File: src/rtl/alu_arb_pkg.sv
// Shared types and helpers for the two-requester ALU arbiter.
// Holds the FSM state encoding, the multiply command codes, the multiply
// detection helper and the bit positions inside the captured flag vector.
package alu_arb_pkg;

  typedef enum logic [1:0] {
    IDLE = 2'd0,
    WAIT = 2'd1,
    RESP = 2'd2
  } state_t;

  localparam logic [3:0] CMD_MUL_INC = 4'd9;
  localparam logic [3:0] CMD_MUL_SHL = 4'd10;

  // Flag vector layout: {COUT, OFLOW, G, E, L, ERR}
  localparam int FLAG_W     = 6;
  localparam int FLAG_ERR   = 0;
  localparam int FLAG_L     = 1;
  localparam int FLAG_E     = 2;
  localparam int FLAG_G     = 3;
  localparam int FLAG_OFLOW = 4;
  localparam int FLAG_COUT  = 5;

  // Multiplies only exist in arithmetic mode; the same codes in logic mode are ordinary ops
  function automatic logic is_mul(input logic mode, input logic [3:0] cmd);
    return mode && ((cmd == CMD_MUL_INC) || (cmd == CMD_MUL_SHL));
  endfunction

endpackage

File: src/rtl/alu_req_arbiter_rr_arb2.sv
// Two-way round-robin grant logic.
// 'last' is the requester that won most recently; on a tie the other one
// wins, and a lone requester always wins. Output is onehot0.
module rr_arb2 (
  input  logic [1:0] req,
  input  logic       last,
  output logic [1:0] gnt
);

  // Tie goes to whoever did not win last; otherwise the grant simply follows the request
  always_comb begin
    gnt = 2'b00;
    if (req == 2'b11) begin
      gnt = last ? 2'b01 : 2'b10;
    end else begin
      gnt = req;
    end
  end

endmodule

File: src/rtl/alu_req_arbiter.sv
// Shares one ALU between two requesters.
// Requests are accepted over valid/ready with round-robin arbitration, the
// chosen operation is held on the ALU inputs for the command-dependent
// latency, and the ALU result plus flags are returned on a single response
// port tagged with the owning requester.
// Optional macro ALU_ARB_STATS_EN adds saturating grant and busy counters.
module alu_req_arbiter
  import alu_arb_pkg::*;
#(
  parameter int N       = 8,
  parameter int ALU_LAT = 1,
  parameter int MUL_LAT = 2
) (
  input  logic             CLK,
  input  logic             RST,
  input  logic [1:0]       REQ_VALID,
  output logic [1:0]       REQ_READY,
  input  logic [2*N-1:0]   REQ_OPA,
  input  logic [2*N-1:0]   REQ_OPB,
  input  logic [7:0]       REQ_CMD,
  input  logic [1:0]       REQ_MODE,
  input  logic [1:0]       REQ_CIN,
  input  logic [3:0]       REQ_INP_VALID,
  output logic [N-1:0]     ALU_OPA,
  output logic [N-1:0]     ALU_OPB,
  output logic [3:0]       ALU_CMD,
  output logic             ALU_MODE,
  output logic             ALU_CIN,
  output logic             ALU_CE,
  output logic [1:0]       ALU_INP_VALID,
  input  logic [2*N-1:0]   ALU_RES,
  input  logic             ALU_COUT,
  input  logic             ALU_OFLOW,
  input  logic             ALU_G,
  input  logic             ALU_E,
  input  logic             ALU_L,
  input  logic             ALU_ERR,
  output logic             RSP_VALID,
  input  logic             RSP_READY,
  output logic             RSP_ID,
  output logic [2*N-1:0]   RSP_RES,
  output logic [FLAG_W-1:0] RSP_FLAGS
`ifdef ALU_ARB_STATS_EN
  ,
  output logic [15:0]      GNT_CNT0,
  output logic [15:0]      GNT_CNT1,
  output logic [15:0]      BUSY_CYC
`endif
);

  state_t      r_state;
  logic        r_rrPtr;
  logic        r_owner;
  logic [7:0]  r_cnt;

  logic [1:0]        w_gnt;
  logic              w_fire;
  logic              w_winner;
  logic [N-1:0]      w_selOpa;
  logic [N-1:0]      w_selOpb;
  logic [3:0]        w_selCmd;
  logic              w_selMode;
  logic              w_selCin;
  logic [1:0]        w_selInpValid;
  logic [FLAG_W-1:0] w_flags;

  rr_arb2 u_rrArb (
    .req  (REQ_VALID),
    .last (r_rrPtr),
    .gnt  (w_gnt)
  );

  // Grants are only offered while idle and out of reset, so nothing is accepted mid-operation
  assign REQ_READY = ((r_state == IDLE) && !RST) ? w_gnt : 2'b00;
  assign w_fire    = |(REQ_VALID & REQ_READY);
  assign w_winner  = REQ_READY[1];

  // Pick the winning requester's fields out of the packed request buses
  always_comb begin
    w_selOpa      = w_winner ? REQ_OPA[2*N-1:N] : REQ_OPA[N-1:0];
    w_selOpb      = w_winner ? REQ_OPB[2*N-1:N] : REQ_OPB[N-1:0];
    w_selCmd      = w_winner ? REQ_CMD[7:4]     : REQ_CMD[3:0];
    w_selMode     = w_winner ? REQ_MODE[1]      : REQ_MODE[0];
    w_selCin      = w_winner ? REQ_CIN[1]       : REQ_CIN[0];
    w_selInpValid = w_winner ? REQ_INP_VALID[3:2] : REQ_INP_VALID[1:0];
  end

  // Pack the ALU status lines into the response flag layout
  always_comb begin
    w_flags             = '0;
    w_flags[FLAG_COUT]  = ALU_COUT;
    w_flags[FLAG_OFLOW] = ALU_OFLOW;
    w_flags[FLAG_G]     = ALU_G;
    w_flags[FLAG_E]     = ALU_E;
    w_flags[FLAG_L]     = ALU_L;
    w_flags[FLAG_ERR]   = ALU_ERR;
  end

  // Main control: accept, hold the ALU inputs for the op latency, capture, then wait for the consumer
  always_ff @(posedge CLK) begin
    if (RST) begin
      r_state       <= IDLE;
      r_rrPtr       <= 1'b1;
      r_owner       <= 1'b0;
      r_cnt         <= 8'd0;
      ALU_OPA       <= '0;
      ALU_OPB       <= '0;
      ALU_CMD       <= 4'd0;
      ALU_MODE      <= 1'b0;
      ALU_CIN       <= 1'b0;
      ALU_CE        <= 1'b0;
      ALU_INP_VALID <= 2'b00;
      RSP_VALID     <= 1'b0;
      RSP_ID        <= 1'b0;
      RSP_RES       <= '0;
      RSP_FLAGS     <= '0;
    end else begin
      case (r_state)
        IDLE: begin
          if (w_fire) begin
            ALU_OPA       <= w_selOpa;
            ALU_OPB       <= w_selOpb;
            ALU_CMD       <= w_selCmd;
            ALU_MODE      <= w_selMode;
            ALU_CIN       <= w_selCin;
            ALU_INP_VALID <= w_selInpValid;
            ALU_CE        <= 1'b1;
            r_cnt         <= is_mul(w_selMode, w_selCmd) ? 8'(MUL_LAT) : 8'(ALU_LAT);
            r_owner       <= w_winner;
            r_rrPtr       <= w_winner;
            r_state       <= WAIT;
          end
        end
        WAIT: begin
          r_cnt <= r_cnt - 8'd1;
          if (r_cnt == 8'd1) begin
            RSP_RES   <= ALU_RES;
            RSP_FLAGS <= w_flags;
            RSP_ID    <= r_owner;
            RSP_VALID <= 1'b1;
            ALU_CE    <= 1'b0;
            r_state   <= RESP;
          end
        end
        RESP: begin
          if (RSP_READY) begin
            RSP_VALID <= 1'b0;
            r_state   <= IDLE;
          end
        end
        default: r_state <= IDLE;
      endcase
    end
  end

`ifdef ALU_ARB_STATS_EN
  // Saturating usage statistics: grants per requester and cycles spent away from IDLE
  always_ff @(posedge CLK) begin
    if (RST) begin
      GNT_CNT0 <= 16'd0;
      GNT_CNT1 <= 16'd0;
      BUSY_CYC <= 16'd0;
    end else begin
      if (w_fire && !w_winner && (GNT_CNT0 != 16'hFFFF)) GNT_CNT0 <= GNT_CNT0 + 16'd1;
      if (w_fire && w_winner && (GNT_CNT1 != 16'hFFFF))  GNT_CNT1 <= GNT_CNT1 + 16'd1;
      if ((r_state != IDLE) && (BUSY_CYC != 16'hFFFF))   BUSY_CYC <= BUSY_CYC + 16'd1;
    end
  end
`endif

endmodule
File: config.mk
export PLATFORM = asap7
export DESIGN_NAME = alu_req_arbiter
export DESIGN_NICKNAME = d
export VERILOG_FILES = /design/src/rtl/alu_arb_pkg.sv /design/src/rtl/alu_req_arbiter_rr_arb2.sv /design/src/rtl/alu_req_arbiter.sv
export SDC_FILE = /design/constraint.sdc
export NUM_CORES = 1
export LEC_CHECK = 0
export BUFFER_PORTS_ARGS = -buffer_cell BUFx2_ASAP7_75t_R
export CAP_MARGIN = 20
export CELL_PAD_IN_SITES_DETAIL_PLACEMENT = 1
export CELL_PAD_IN_SITES_GLOBAL_PLACEMENT = 1
export CORE_MARGIN = 1.2
export CORE_UTILIZATION = 38
export CORNER = BC
export CTS_CLUSTER_DIAMETER = 8
export DETAILED_ROUTE_END_ITERATION = 6
export GPL_TIMING_DRIVEN = 0
export PLACE_DENSITY = 0.78
export SKIP_CTS_REPAIR_TIMING = 1
export SYNTH_ARGS = -nofsm -noshare
export SYNTH_HDL_FRONTEND = slang
export SYNTH_SLANG_ARGS = --single-unit
File: constraint.sdc
# times in ps, capacitances in fF
create_clock -name CLK -period 250 [get_ports CLK]
set_input_delay 50 -clock CLK [delete_from_list [all_inputs] [get_ports CLK]]
set_output_delay 50 -clock CLK [all_outputs]
set_load 5 [all_outputs]
==> out/results.txt, run 1 <==
The final core utilization came out at 53.13%. The tools report the detailed-placement wirelength estimate as 931.4 um. The portion of synthesized cell area occupied by the leading cell type came out at 41.05%. The simple-gate share of the synthesized area was 13.59%; the part of the Yosys area used for sequential elements was 41.05%. The root buffer cell chosen for the clock tree is BUFx2.

The kind of critical path was reg2out. The worst hold margin came out at 21.43 ps. The clock tree synthesis step divided the H-tree into 3 levels. The flow ran to the end, and the final reports show no timing, DRC or antenna violations. The fraction of layout instances using a drive strength above 1 is 56.03%, and the minimum period implied by the final worst setup slack is 241.1 ps. The area fraction in compound gates after synthesis is 32.77%. The worst-case clock skew was 3.315 ps. The largest single stage delay on the critical path is 47 ps. The run gives 342 as the cell count after synthesis. The tools report the hold path endpoint as ALU_OPB[6]. The number of cells on the worst hold path is 2. The floorplan has 38 rows. The placed instances occupy a cell area of 54.66 sq um. The leakage power figure was 37.54 nW. The logs give 83.36% for the relative slew slack and 126 for the number of top-level pins. The via count normalized by instance count works out to 6.655. Synthesized netlist net count: 417.

The tools report the total number of yosys warnings as 1. The number of failing setup endpoints in the final timing report was 0; the DRC violation total after the first TritonRoute iteration was 88. Master of the slowest instance on the critical path: DFFHQNx1. For the count of pins over their slew limit, the log shows 0. Start point of the worst min-delay path: REQ_OPB[14].

The tools report the worst supply voltage drop on vdd as 0.007076 V. The kind of path behind the tightest hold check is in2reg. At the worst endpoint, the required time is 200 ps. The overall die width works out to 13.08 um. The type of element capturing the critical path is an output port.

The cell count of the worst reg-to-reg path came out at 8. The share of the clock period used by the worst path after layout was 96.42%; the vias after detailed routing was 3,760. The average instance in the mapped netlist occupies 0.1267 sq um. After detailed routing, the number of remaining DRC violations is 0. The area growth from synthesis to layout is 33.14%.

The largest family of logic cells by synthesized area was compound AO/OA/AOI/OAI gates. The number of violations of the max-capacitance limit came out at 0. The first-pass GRT wire length was 1.838 mm. Count of input and output buffers: 125. After synthesis, the cell types taking the most area are DFFHQNx1, OA211x2, AO21x1, AO221x1, INVx1. Static timing analysis puts the maximum clock frequency at 4148 MHz. The count of distinct cell types in the synthesized netlist is 28, and the arithmetic-cell share of the synthesized area counting full adders, half adders and majority gates is 0%.

Once layout is done, the placed cells without fillers occupy 57.69 sq um. The number of global-route vias before repair is 3,704. STA classifies the critical path startpoint as a register.

The tools report the number of antenna diodes as 0. The most numerous cell type found on the critical path is BUFx3. The power density of the placed cells was 19,030 nW/um^2. The critical path contains buffers and inverters numbering 3 combined. The remaining global-route overflow is 0, and the fraction of synthesized cell area in xor and xnor cells is 0.7402%. The number of clock buffers added by TritonCTS is 9. The logs give 108.6 sq um for the placeable core region and 191 ps for the data arrival time of the critical path. The vertical die dimension is 13.08 um, and the count of cell instances traversed by the critical path is 5.

The synthesized cell area is 43.33 sq um, and the total power of the final layout is 0.001098 W. The die covers 171.0 sq um. The CTS clock-pin slew for the worst setup and hold paths was 26 ps; the total global-route track usage was 8.607%. Largest delay contributor family on the critical path: simple AND/OR/NAND/NOR gates. The average detailed-routed wire length per instance is 2.166 um.

The setup slack on the worst flop-to-flop path is 37 ps. The CTS sink count is 61, and the setup TNS after final layout is 0 ps. The first detailed-routing pass ran for 4 iterations.

The initial cell density of the core came out at 39.90%. The worst register-to-register path begins at r_state[0]. Walking the worst path, the cells encountered are BUFx3 -> NAND2x1 -> OR4x2 -> INVx4 -> BUFx3. Along the worst path, the maximum fanout reaches 6. At the end of routability-driven placement, the weighted congestion stood at 0.5362. The number of flip-flops and latches in the synthesized netlist is 61, and the pin count of the biggest net entering global routing is 12. The number of nets with antenna violations after detailed routing is 0. The synthesized design spends more area on one cell type than any other, namely DFFHQNx1. The logs give 46 ps for the clock network latency to the later pin of the worst-skew pair and 1.224 mm for the wire length after detailed routing.

At the end of the flow, the number of nets in the layout was 559. In this run the critical register-to-register path is captured at ALU_OPB[4]. The count of final hold-check violations is 0, and the transition at the pin with the smallest max-transition slack is 53.24 ps. TritonCTS built the clock tree. The clock passes through at most 2 buffers.
## power by group
group | internal, W | switching, W | leakage [nW]
combinational | 0.000150 | 0.000157 | 25.7
clock | 0.000214 | 0.000151 | 1.89
sequential | 0.000412 | 0.0000141 | 9.93
## sequential cells by signal, summed over array words and instances (netlist names)
register       cells
ALU_OPA            8
RSP_ID             1
ALU_INP_VALID      2
ALU_CIN            1
r_state            2
ALU_MODE           1
RSP_RES           16
r_rrPtr            1
ALU_CE             1
ALU_CMD            4
RSP_VALID          1
ALU_OPB            8
r_cnt              8
RSP_FLAGS          6
r_owner            1
## worst max path at each step
stage | from | slack, ps | to
after floorplan | RST | 56 | REQ_READY[1]
after CTS | r_state[0] | -17 | REQ_READY[1]
after global placement | RST | 11 | REQ_READY[1]
after global routing | r_state[0] | -0.3 | REQ_READY[1]
final | r_state[0] | 9 | REQ_READY[0]
after detailed placement | RST | 10 | REQ_READY[1]
## metal layers
layer	wire [um]	up-vias	track usage, %
M1	-	1469	-
M2	493	1969	18.92
M3	521	251	15.50
M4	140	71	4.316
M5	69	0	3.761
M6	0	0	0
M7	0	-	0
## cells by family after synthesis
group,count (synthesis)
flops,61
xor+xnor,2
simple gates,64
compound gates,125
buf+inv,90
## worst register-to-register path, stage delays in order (launching register included)
cell      delay, ps
DFFHQNx1         47
BUFx3            17
NAND2x1           8
OR4x2            42
INVx4            12
BUFx3            15
BUFx2            21
AO221x1          23
OA211x2          20
## per-stage QoR
step / setup WS [ps] / std cells
finish: 8.938 / 565
detailed placement: 9.936 / 543
global placement: 10.70 / 543
CTS: -17.20 / 559
floorplan: 55.64 / 342
global route: -0.3224 / 565
## cell usage after synthesis (all sizes together)
library cell / n
OAI21: 1
INV: 61
AO221: 19
AOI211: 2
AOI21: 7
OA211: 52
AO21: 32
OA21: 10
DFFHQN: 61
OR3: 4
OR2: 3
NOR2: 3
AND2: 25
NAND2: 12
AO32: 1
XOR2: 1
OAI22: 1
OR4: 1
AND4: 4
AND3: 12
XNOR2: 1
BUF: 29
## cell type report
cell class / count / area (sq um)
fill: 838 / 50.90
multi-input combinational: 191 / 20.47
sequential: 61 / 17.79
timing repair buffer: 132 / 9.812
inverter: 61 / 2.741
buffer: 28 / 2.464
tap: 76 / 2.216
clock buffer: 14 / 2.027
clock inverter: 2 / 0.1750
## placed cells by master (no fill, tap or decap)
cell type and instances:
OAI21x1 1, AOI21x1 7, AO21x1 32, OAI22x1 1, OA21x2 10, DFFHQNx1 61, INVx1 59, OA211x2 52
NAND2x1 10, BUFx6f 6, OR2x2 2, NAND2x2 2, OR4x2 1, XOR2x2 1, AND4x1 4, XNOR2x2 1
OR3x1 4, INVx4 1, AO221x1 19, BUFx2 151, AOI211x1 2, INVx3 2, BUFx3 12, NOR2x1 3
AND3x1 11, BUFx12 4, INVx5 1, AO32x1 1, AND3x4 1, OR2x4 1, BUFx24 1, AND2x2 25
(Power assumes the default switching activity.)
==> inputs of run 2 (changes only) <==
--- a/config.mk
+++ b/config.mk
@@ -5,17 +5,18 @@
 export SDC_FILE = /design/constraint.sdc
 export NUM_CORES = 1
 export LEC_CHECK = 0
+export ABC_AREA = 1
 export BUFFER_PORTS_ARGS = -buffer_cell BUFx2_ASAP7_75t_R
 export CAP_MARGIN = 20
 export CELL_PAD_IN_SITES_DETAIL_PLACEMENT = 1
 export CELL_PAD_IN_SITES_GLOBAL_PLACEMENT = 1
 export CORE_MARGIN = 1.2
-export CORE_UTILIZATION = 38
+export CORE_UTILIZATION = 39
 export CORNER = BC
 export CTS_CLUSTER_DIAMETER = 8
 export DETAILED_ROUTE_END_ITERATION = 6
 export GPL_TIMING_DRIVEN = 0
-export PLACE_DENSITY = 0.78
+export PLACE_DENSITY = 0.79
 export SKIP_CTS_REPAIR_TIMING = 1
 export SYNTH_ARGS = -nofsm -noshare
 export SYNTH_HDL_FRONTEND = slang
==> run 2 against run 1 <==
Core utilization fell by 0.69 points. Highest routed layer unchanged. Critical path type unchanged. Via count is 5.5% lower. Sequential cell count stayed put. Hold slack worse by 12 ps. Area after synthesis grew 5.5%. Cell count grew 3.9%. Largest cell class unchanged.
==> out/results.txt, run 2 <==
The first-pass GRT wire length came out at 1.703 mm (-7.3%). The run gives 0 (unchanged) as the number of violations of the max-capacitance limit. The placeable core region was 113.2 sq um (+4.2%).

The power density of the placed cells came out at 19,210 nW/um^2 (+0.94%). The share of the clock period used by the worst path after layout was 96.11% (-0.32 points); the initial cell density of the core was 40.38% (+0.48 points). The number of global-route vias before repair is 3,705 (+0.027%), and the CTS sink count is 61 (unchanged). The setup path with the least slack is of type reg2out. TritonCTS built the clock tree.

The remaining global-route overflow came out at 0 (unchanged). The cell sitting at the root of the clock tree is a BUFx4. The worst setup path is captured at an output port. The run finished with clean final reports.

The vias after detailed routing is 3,552 (-5.5%). The vertical die dimension was 13.22 um (+1.1%). Portion of synthesized cell area occupied by the leading cell type: 38.93% (-2.1 points). For the count of distinct cell types in the synthesized netlist, the log shows 29 (+3.6%). The wire length after detailed routing is 1.073 mm (-12%).

The finished layout cell area was 59.34 sq um (+2.9%); the via count normalized by instance count was 6.051 (-9.1%). The total global-route track usage was 7.452% (-1.2 points); the area enclosed by the die boundary was 174.9 sq um (+2.2%). The maximum root-to-sink buffer count is 2 (unchanged). The logs give 0.5479 (+2.2%) for the global placement routability congestion and 45.69 sq um (+5.5%) for the synthesized cell area. The transition at the pin with the smallest max-transition slack is 46.72 ps (-6.517 ps). The number of failing setup endpoints in the final timing report is 0 (unchanged). Setup repair after global routing left no endpoint under its margin.

The run gives 190 ps (about the same) as the data arrival time of the critical path. The part of the Yosys area used for sequential elements came out at 38.93% (-2.1 points). By area the synthesized netlist is led by DFFHQNx1, AO21x1, OA21x2, INVx1, NAND2x1. The library cells used most frequently in the layout, excluding fill and tap cells, are BUFx2, INVx1, DFFHQNx1. The deepest level of the CTS H-tree was 3 (unchanged); the share of flip-flops with an asynchronous set or reset was 0% (unchanged). The register with the most flip-flops in the final layout is RSP_RES. The number of top-level pins came out at 126 (unchanged). The number of nets with antenna violations after detailed routing is 0 (unchanged). The global-route track usage on M4 was 1.828% (-2.5 points); the worst-case clock skew was 3.638 ps (+0.3226 ps). The number of antenna diodes is 0 (unchanged), and the number of flip-flops and latches in the synthesized netlist is 61 (unchanged). The global routing M2 resource utilization is 15.81% (-3.1 points), and the flip-flop count of the largest register, all copies and words added is 16 (unchanged). Sorting the synthesized cells by how often they occur yields INVx1, DFFHQNx1, AO21x1. For the highest attainable clock frequency, the log shows 4162 MHz (+0.33%).

The minimum period implied by the final worst setup slack was 240.3 ps (-0.7932 ps); the detailed-placement wirelength estimate was 866.6 um (-7.0%). For the pin count of the biggest net entering global routing, the log shows 11 (-1). The number of iterations in the first detailed-routing pass was 2 (-2).

For the worst supply voltage drop on vdd, the log shows 0.007188 V (+1.6%). For the clock network latency to the later pin of the worst-skew pair, the log shows 47 ps (about the same). The count of input and output buffers works out to 124 (-0.80%). Yosys instantiated no cell more often than INVx1. The count of pins over their slew limit is 0 (unchanged), and the DRC violation total after the first TritonRoute iteration is 105 (+19%).

The cell area after placement came out at 57.01 sq um (+4.3%). DFFHQNx1 takes more of the synthesized area than any other cell. The logs give 9 (unchanged) for the number of buffers created by CTS and 0 (unchanged) for the count of final hold-check violations. The total number of yosys warnings was 1 (unchanged). For the site row count, the log shows 39 (+2.6%). The global-route track usage on M3 is 13.73% (-1.8 points). The maximum fanout along the worst path came out at 10 (+4). The layout overhead on the synthesized area is 29.87%. For the relative slew slack, the log shows 85.40% (+2.0 points).

In the synthesized netlist the dominant register cell turns out to be DFFHQNx1. Total DRC errors in the routed layout: 0 (unchanged). The run gives 0.001140 W (+3.8%) as the total power of the final layout.

The global routing stage identified its most utilized layer as M2. The mean cell area of the mapped netlist is 0.1255 sq um (-0.92%). The data required time of the critical path was 200 ps (about the same). The kind of path behind the tightest hold check was in2reg. The fraction of layout instances using a drive strength above 1 was 51.67% (-4.4 points). The leakage power figure is 39.12 nW (+4.2%), and the average detailed-routed wire length per instance is 1.828 um (-16%).

Leaving out fill and tap cells, the most frequent cell in the layout is BUFx2. STA classifies the critical path startpoint as a register. The number of nets in the final layout is 580 (+3.8%). The overall die width is 13.22 um (+1.1%). The tools report the synthesized netlist net count as 439 (+5.3%). The CTS clock-pin slew for the worst setup and hold paths was 17 ps (-8 ps); the cell count after synthesis was 364 (+6.4%).
## run 2: cell families (layout without fill, tap and decap cells)
| group | after synthesis | count (layout) | synth area share (%) |
|---|---|---|---|
| flops | 61 | 61 | 38.93 |
| buf+inv | 90 | 235 | 11.87 |
| xor+xnor | 1 | 1 | 0.3510 |
| compound gates | 127 | 127 | 28.17 |
| simple gates | 85 | 85 | 20.68 |
## run 2: per-layer routing
metal | up-vias | wire [um]
M1 | 1458 | -
M4 | 100 | 55
M3 | 180 | 488
M7 | - | 0
M2 | 1814 | 429
M6 | 0 | 0
M5 | 0 | 100
## run 2: worst max-delay path: stages, from the launching register on
cell	delay, ps
DFFHQNx1	39
BUFx6f	19
NAND2x2	12
NOR2x2	14
NAND2x2	16
INVx4	8
BUFx12f	14
BUFx3	17
## run 2: final timing paths
check                           slack (ps)        from           end  depth (start not counted)
worst max-delay path                    10  r_state[0]  REQ_READY[1]                          7
worst min-delay path                     9         RST      r_cnt[7]                          2
worst max register to register          28  r_state[1]   RSP_RES[13]                          9
worst min register to register          46  ALU_CMD[0]    ALU_CMD[0]                          2
## run 2: cell type report
class	count	area, sq um
fillers	839	53.81
clock buffers	15	1.720
well taps	78	2.274
multi-input cells	213	22.54
repair buffers	130	9.579
plain buffers	20	2.172
inverters	70	3.251
flip-flops and latches	61	17.80
## run 2: stage by stage
stage               TNS, ps  hold slack (ps)  instances  setup WS (ps)  util [%]
finish                    0            9.048        587          9.731     52.44
global route              0            7.020        587         0.3561     52.44
CTS                  -14.19            8.510        581         -10.27     51.90
detailed placement        0            45.87        566          30.43     50.38
global placement          0            45.52        566          32.40     50.38
floorplan                 0            44.03        364          48.83         -
## run 2: where the power goes
part / internal [W] / leakage [nW] / switching, W
Combinational: 0.000190 / 27.8 / 0.000203
Sequential: 0.000431 / 9.98 / 0.0000241
Clock: 0.000164 / 1.36 / 0.000128
==> inputs of run 3 (changes only) <==
--- a/config.mk
+++ b/config.mk
@@ -10,13 +10,14 @@
 export CAP_MARGIN = 20
 export CELL_PAD_IN_SITES_DETAIL_PLACEMENT = 1
 export CELL_PAD_IN_SITES_GLOBAL_PLACEMENT = 1
+export CORE_ASPECT_RATIO = 0.9
 export CORE_MARGIN = 1.2
-export CORE_UTILIZATION = 39
+export CORE_UTILIZATION = 35
 export CORNER = BC
 export CTS_CLUSTER_DIAMETER = 8
 export DETAILED_ROUTE_END_ITERATION = 6
 export GPL_TIMING_DRIVEN = 0
-export PLACE_DENSITY = 0.79
+export PLACE_DENSITY = 0.75
 export SKIP_CTS_REPAIR_TIMING = 1
 export SYNTH_ARGS = -nofsm -noshare
 export SYNTH_HDL_FRONTEND = slang
==> constraint.sdc (replaced) <==
# times in ps, capacitances in fF
create_clock -name CLK -period 210 [get_ports CLK]
set_input_delay 42 -clock CLK [delete_from_list [all_inputs] [get_ports CLK]]
set_output_delay 42 -clock CLK [all_outputs]
set_load 5 [all_outputs]
==> run 3 against run 2 <==
Sequential cell count unchanged. Wire length up 5.1%. Hold slack better by 4.7 ps. Sequential share of layout area down 1.3 points. Critical path depth down 1. Critical path type unchanged. Via count up 0.45%. Die area up 9.4%. Critical endpoint unchanged. Combinational power up 24%. The run now ends with negative setup slack unresolved. Cell area up 4.3%.
==> out/results.txt, run 3 (synthesized netlist as in run 2, its figures left out) <==
The placeable core region is 126.2 sq um (+12%). The count of placed standard cells including taps was 566 (unchanged). The run gives -9.065 ps (-39.50 ps) as the worst setup slack before clock tree synthesis. The run gives 39 (unchanged) as the site row count.

The data arrival time of the critical path came out at 186 ps (-4 ps). For the final cell count without fillers, the log shows 600 (+2.2%). The logs give 0.001543 W (+35%) for the total power of the final layout and 12 (+1) for the pin count of the biggest net entering global routing. The CTS sink count is 61 (unchanged). The cell count of the worst reg-to-reg path is 9 (unchanged), and the number of nets with antenna violations after detailed routing is 0 (unchanged). The average detailed-routed wire length per instance works out to 1.880 um (+2.8%). The design internal power was 0.001091 W (+39%). The flip-flop count of the largest register, all copies and words added is 16 (unchanged).

The critical path in this run is classified as reg2out. The most common library cell in the layout ignoring fill and taps is BUFx2. The via count normalized by instance count is 5.947 (-1.7%), and the maximum fanout along the worst path is 6 (-4). The detailed-placement wirelength estimate was 863.4 um (-0.37%). The top cell types in the final layout, fill and taps aside, are BUFx2, INVx1, DFFHQNx1. The run gives 2 (unchanged) as the maximum root-to-sink buffer count. The area enclosed by the die boundary was 191.2 sq um (+9.4%); the data required time of the critical path was 168 ps (-32 ps). The setup TNS after final layout was -21.75 ps (-21.75 ps); the leakage power figure was 42.07 nW (+7.5%).

For the sequential fraction of design power, the log shows 35.1% (-4.8 points). Most flop-heavy register: RSP_RES. The run gives 0.006813 V (-5.2%) as the worst supply voltage drop on vdd. The startpoint identified for the worst register-to-register timing path is r_state[1]. The count of final hold-check violations is 0 (unchanged). The worst hold path belongs to the class in2reg. The tree is rooted in a BUFx4. The fraction of layout instances using a drive strength above 1 was 53.07% (+1.4 points); the total global-route track usage was 6.999% (-0.45 points). The tools report the number of top-level pins as 126 (unchanged). Tracing the worst setup path back leads to its startpoint at r_state[1].

The logs give 0.5362 (-2.1%) for the global placement routability congestion and 0.0004519 W (+27%) for the total net switching power. The minimum period implied by the final worst setup slack works out to 228.4 ps. The total DRC errors in the routed layout came out at 0 (unchanged).

The tools report the number of violations of the max-capacitance limit as 0 (unchanged). The wire length after detailed routing is 1.128 mm (+5.1%), and the CTS clock-pin slew for the worst setup and hold paths is 17 ps (about the same). STA classifies the critical path startpoint as a register. For the DRC violation total after the first TritonRoute iteration, the log shows 62 (-41%). The power density of the placed cells came out at 24,910 nW/um^2 (+30%). Type of element capturing the critical path: an output port.

Vertical die dimension: 13.24 um (+0.12%). The number of iterations in the first detailed-routing pass is 3 (+1). The switching power share of the total works out to 29.29% (-1.9 points). The number of global-route vias before repair was 3,601 (-2.8%); the worst path setup slack after routing was -18.38 ps (-28.11 ps). The logs give 3,568 (+0.45%) for the vias after detailed routing and 4 ps (-24 ps) for the setup slack on the worst flop-to-flop path. The overall die width came out at 14.44 um (+9.2%). The count of input and output buffers came out at 124 (unchanged).

The layout overhead on the synthesized area is 35.51%. The run finished, with violations left. The clock network latency to the later pin of the worst-skew pair was 46 ps (about the same); the first-pass GRT wire length was 1.702 mm (about the same). The endpoint identified for the worst register-to-register timing path is r_cnt[2].

Dividing the final minimum period by the clock period gives 108.8%. The tools report the number of failing setup endpoints in the final timing report as 2 (+2). The final reports fail on negative setup slack. The share of total power in combinational logic came out at 31.7% (-2.8 points). The highest attainable clock frequency is 4379 MHz. The number of nets in the final layout came out at 592 (+2.1%).

The number of buffers created by CTS was 9 (unchanged); the initial cell density of the core was 36.20% (-4.2 points). TritonCTS built the clock tree. Setup repair after global routing could not meet its margin everywhere. The worst-case clock skew is 2.504 ps (-1.134 ps), and the transition at the pin with the smallest max-transition slack is 46.17 ps (-0.5493 ps). The number of antenna diodes came out at 0 (unchanged). The relative slew slack came out at 85.57% (+0.17 points).

The run gives 0 (unchanged) as the count of pins over their slew limit. The deepest level of the CTS H-tree is 3 (unchanged). The clock power share is 33.3% (+7.7 points).

The remaining global-route overflow came out at 0 (unchanged). In this run the worst setup path terminates at REQ_READY[1].
## run 3: changes by cell type in the layout (fill, tap and decap cells not counted), moves of 2 or more
| cell | delta |
|---|---|
| BUFx3 | +7 |
| BUFx6f | +4 |
| BUFx24 | +2 |
| BUFx2 | -4 |
## run 3: critical path, cell delays in order (launching register included)
cell	delay, ps
DFFHQNx2	51
NAND2x2	16
NOR2x2	14
NAND2x2	18
INVx4	8
BUFx12f	14
BUFx12f	14
## run 3: per-stage QoR
| step | instance area (sq um) | hold slack, ps | utilization [%] |
|---|---|---|---|
| finish | 61.92 | 13.75 | 49.05 |
| global route | 61.92 | 9.641 | 49.05 |
| CTS | 59.72 | -1.176 | 47.31 |
| detailed placement | 57.01 | 45.69 | 45.16 |
| global placement | 57.01 | 45.36 | 45.16 |
| floorplan | 45.69 | 44.03 | - |
## run 3: power by group through the flow
stage / Combinational, W / Sequential [W] / Clock, W
3_5_place_dp: 0.000463 / 0.000556 / 0
2_1_floorplan: 0.000366 / 0.000553 / 0
6_report: 0.000488 / 0.000541 / 0.000514
4_1_cts: 0.000464 / 0.000541 / 0.000521
3_3_place_gp: 0.000459 / 0.000556 / 0
5_1_grt: 0.000510 / 0.000542 / 0.000534
## run 3: cell type report
cell class                 instances  area [sq um]
timing repair buffer             142         10.92
tap                               78         2.274
clock buffer                      15         2.610
sequential                        61         17.80
fill                             891         64.31
inverter                          70         3.281
multi-input combinational        213         22.60
buffer                            20         2.333
clock inverter                     1        0.1021
## run 3: worst min path at each step
stage / from / endpoint / slack, ps / cells after the start
global route: ALU_RES[8] / RSP_RES[8] / 10 / 2
finish: ALU_OFLOW / RSP_FLAGS[4] / 14 / 2
detailed placement: ALU_CMD[2] / ALU_CMD[2] / 46 / 2
floorplan: ALU_CMD[0] / ALU_CMD[0] / 44 / 2
global placement: ALU_CMD[2] / ALU_CMD[2] / 45 / 2
CTS: RST / r_cnt[7] / -1 / 2
## run 3: metal layers
metal	vias to the layer above	GRT usage, %	wire length (um)
M6	0	0	0
M7	-	0	0
M2	1816	14.57	459
M3	182	12.77	507
M5	0	4.142	88
M4	87	3.200	72
M1	1483	-	-
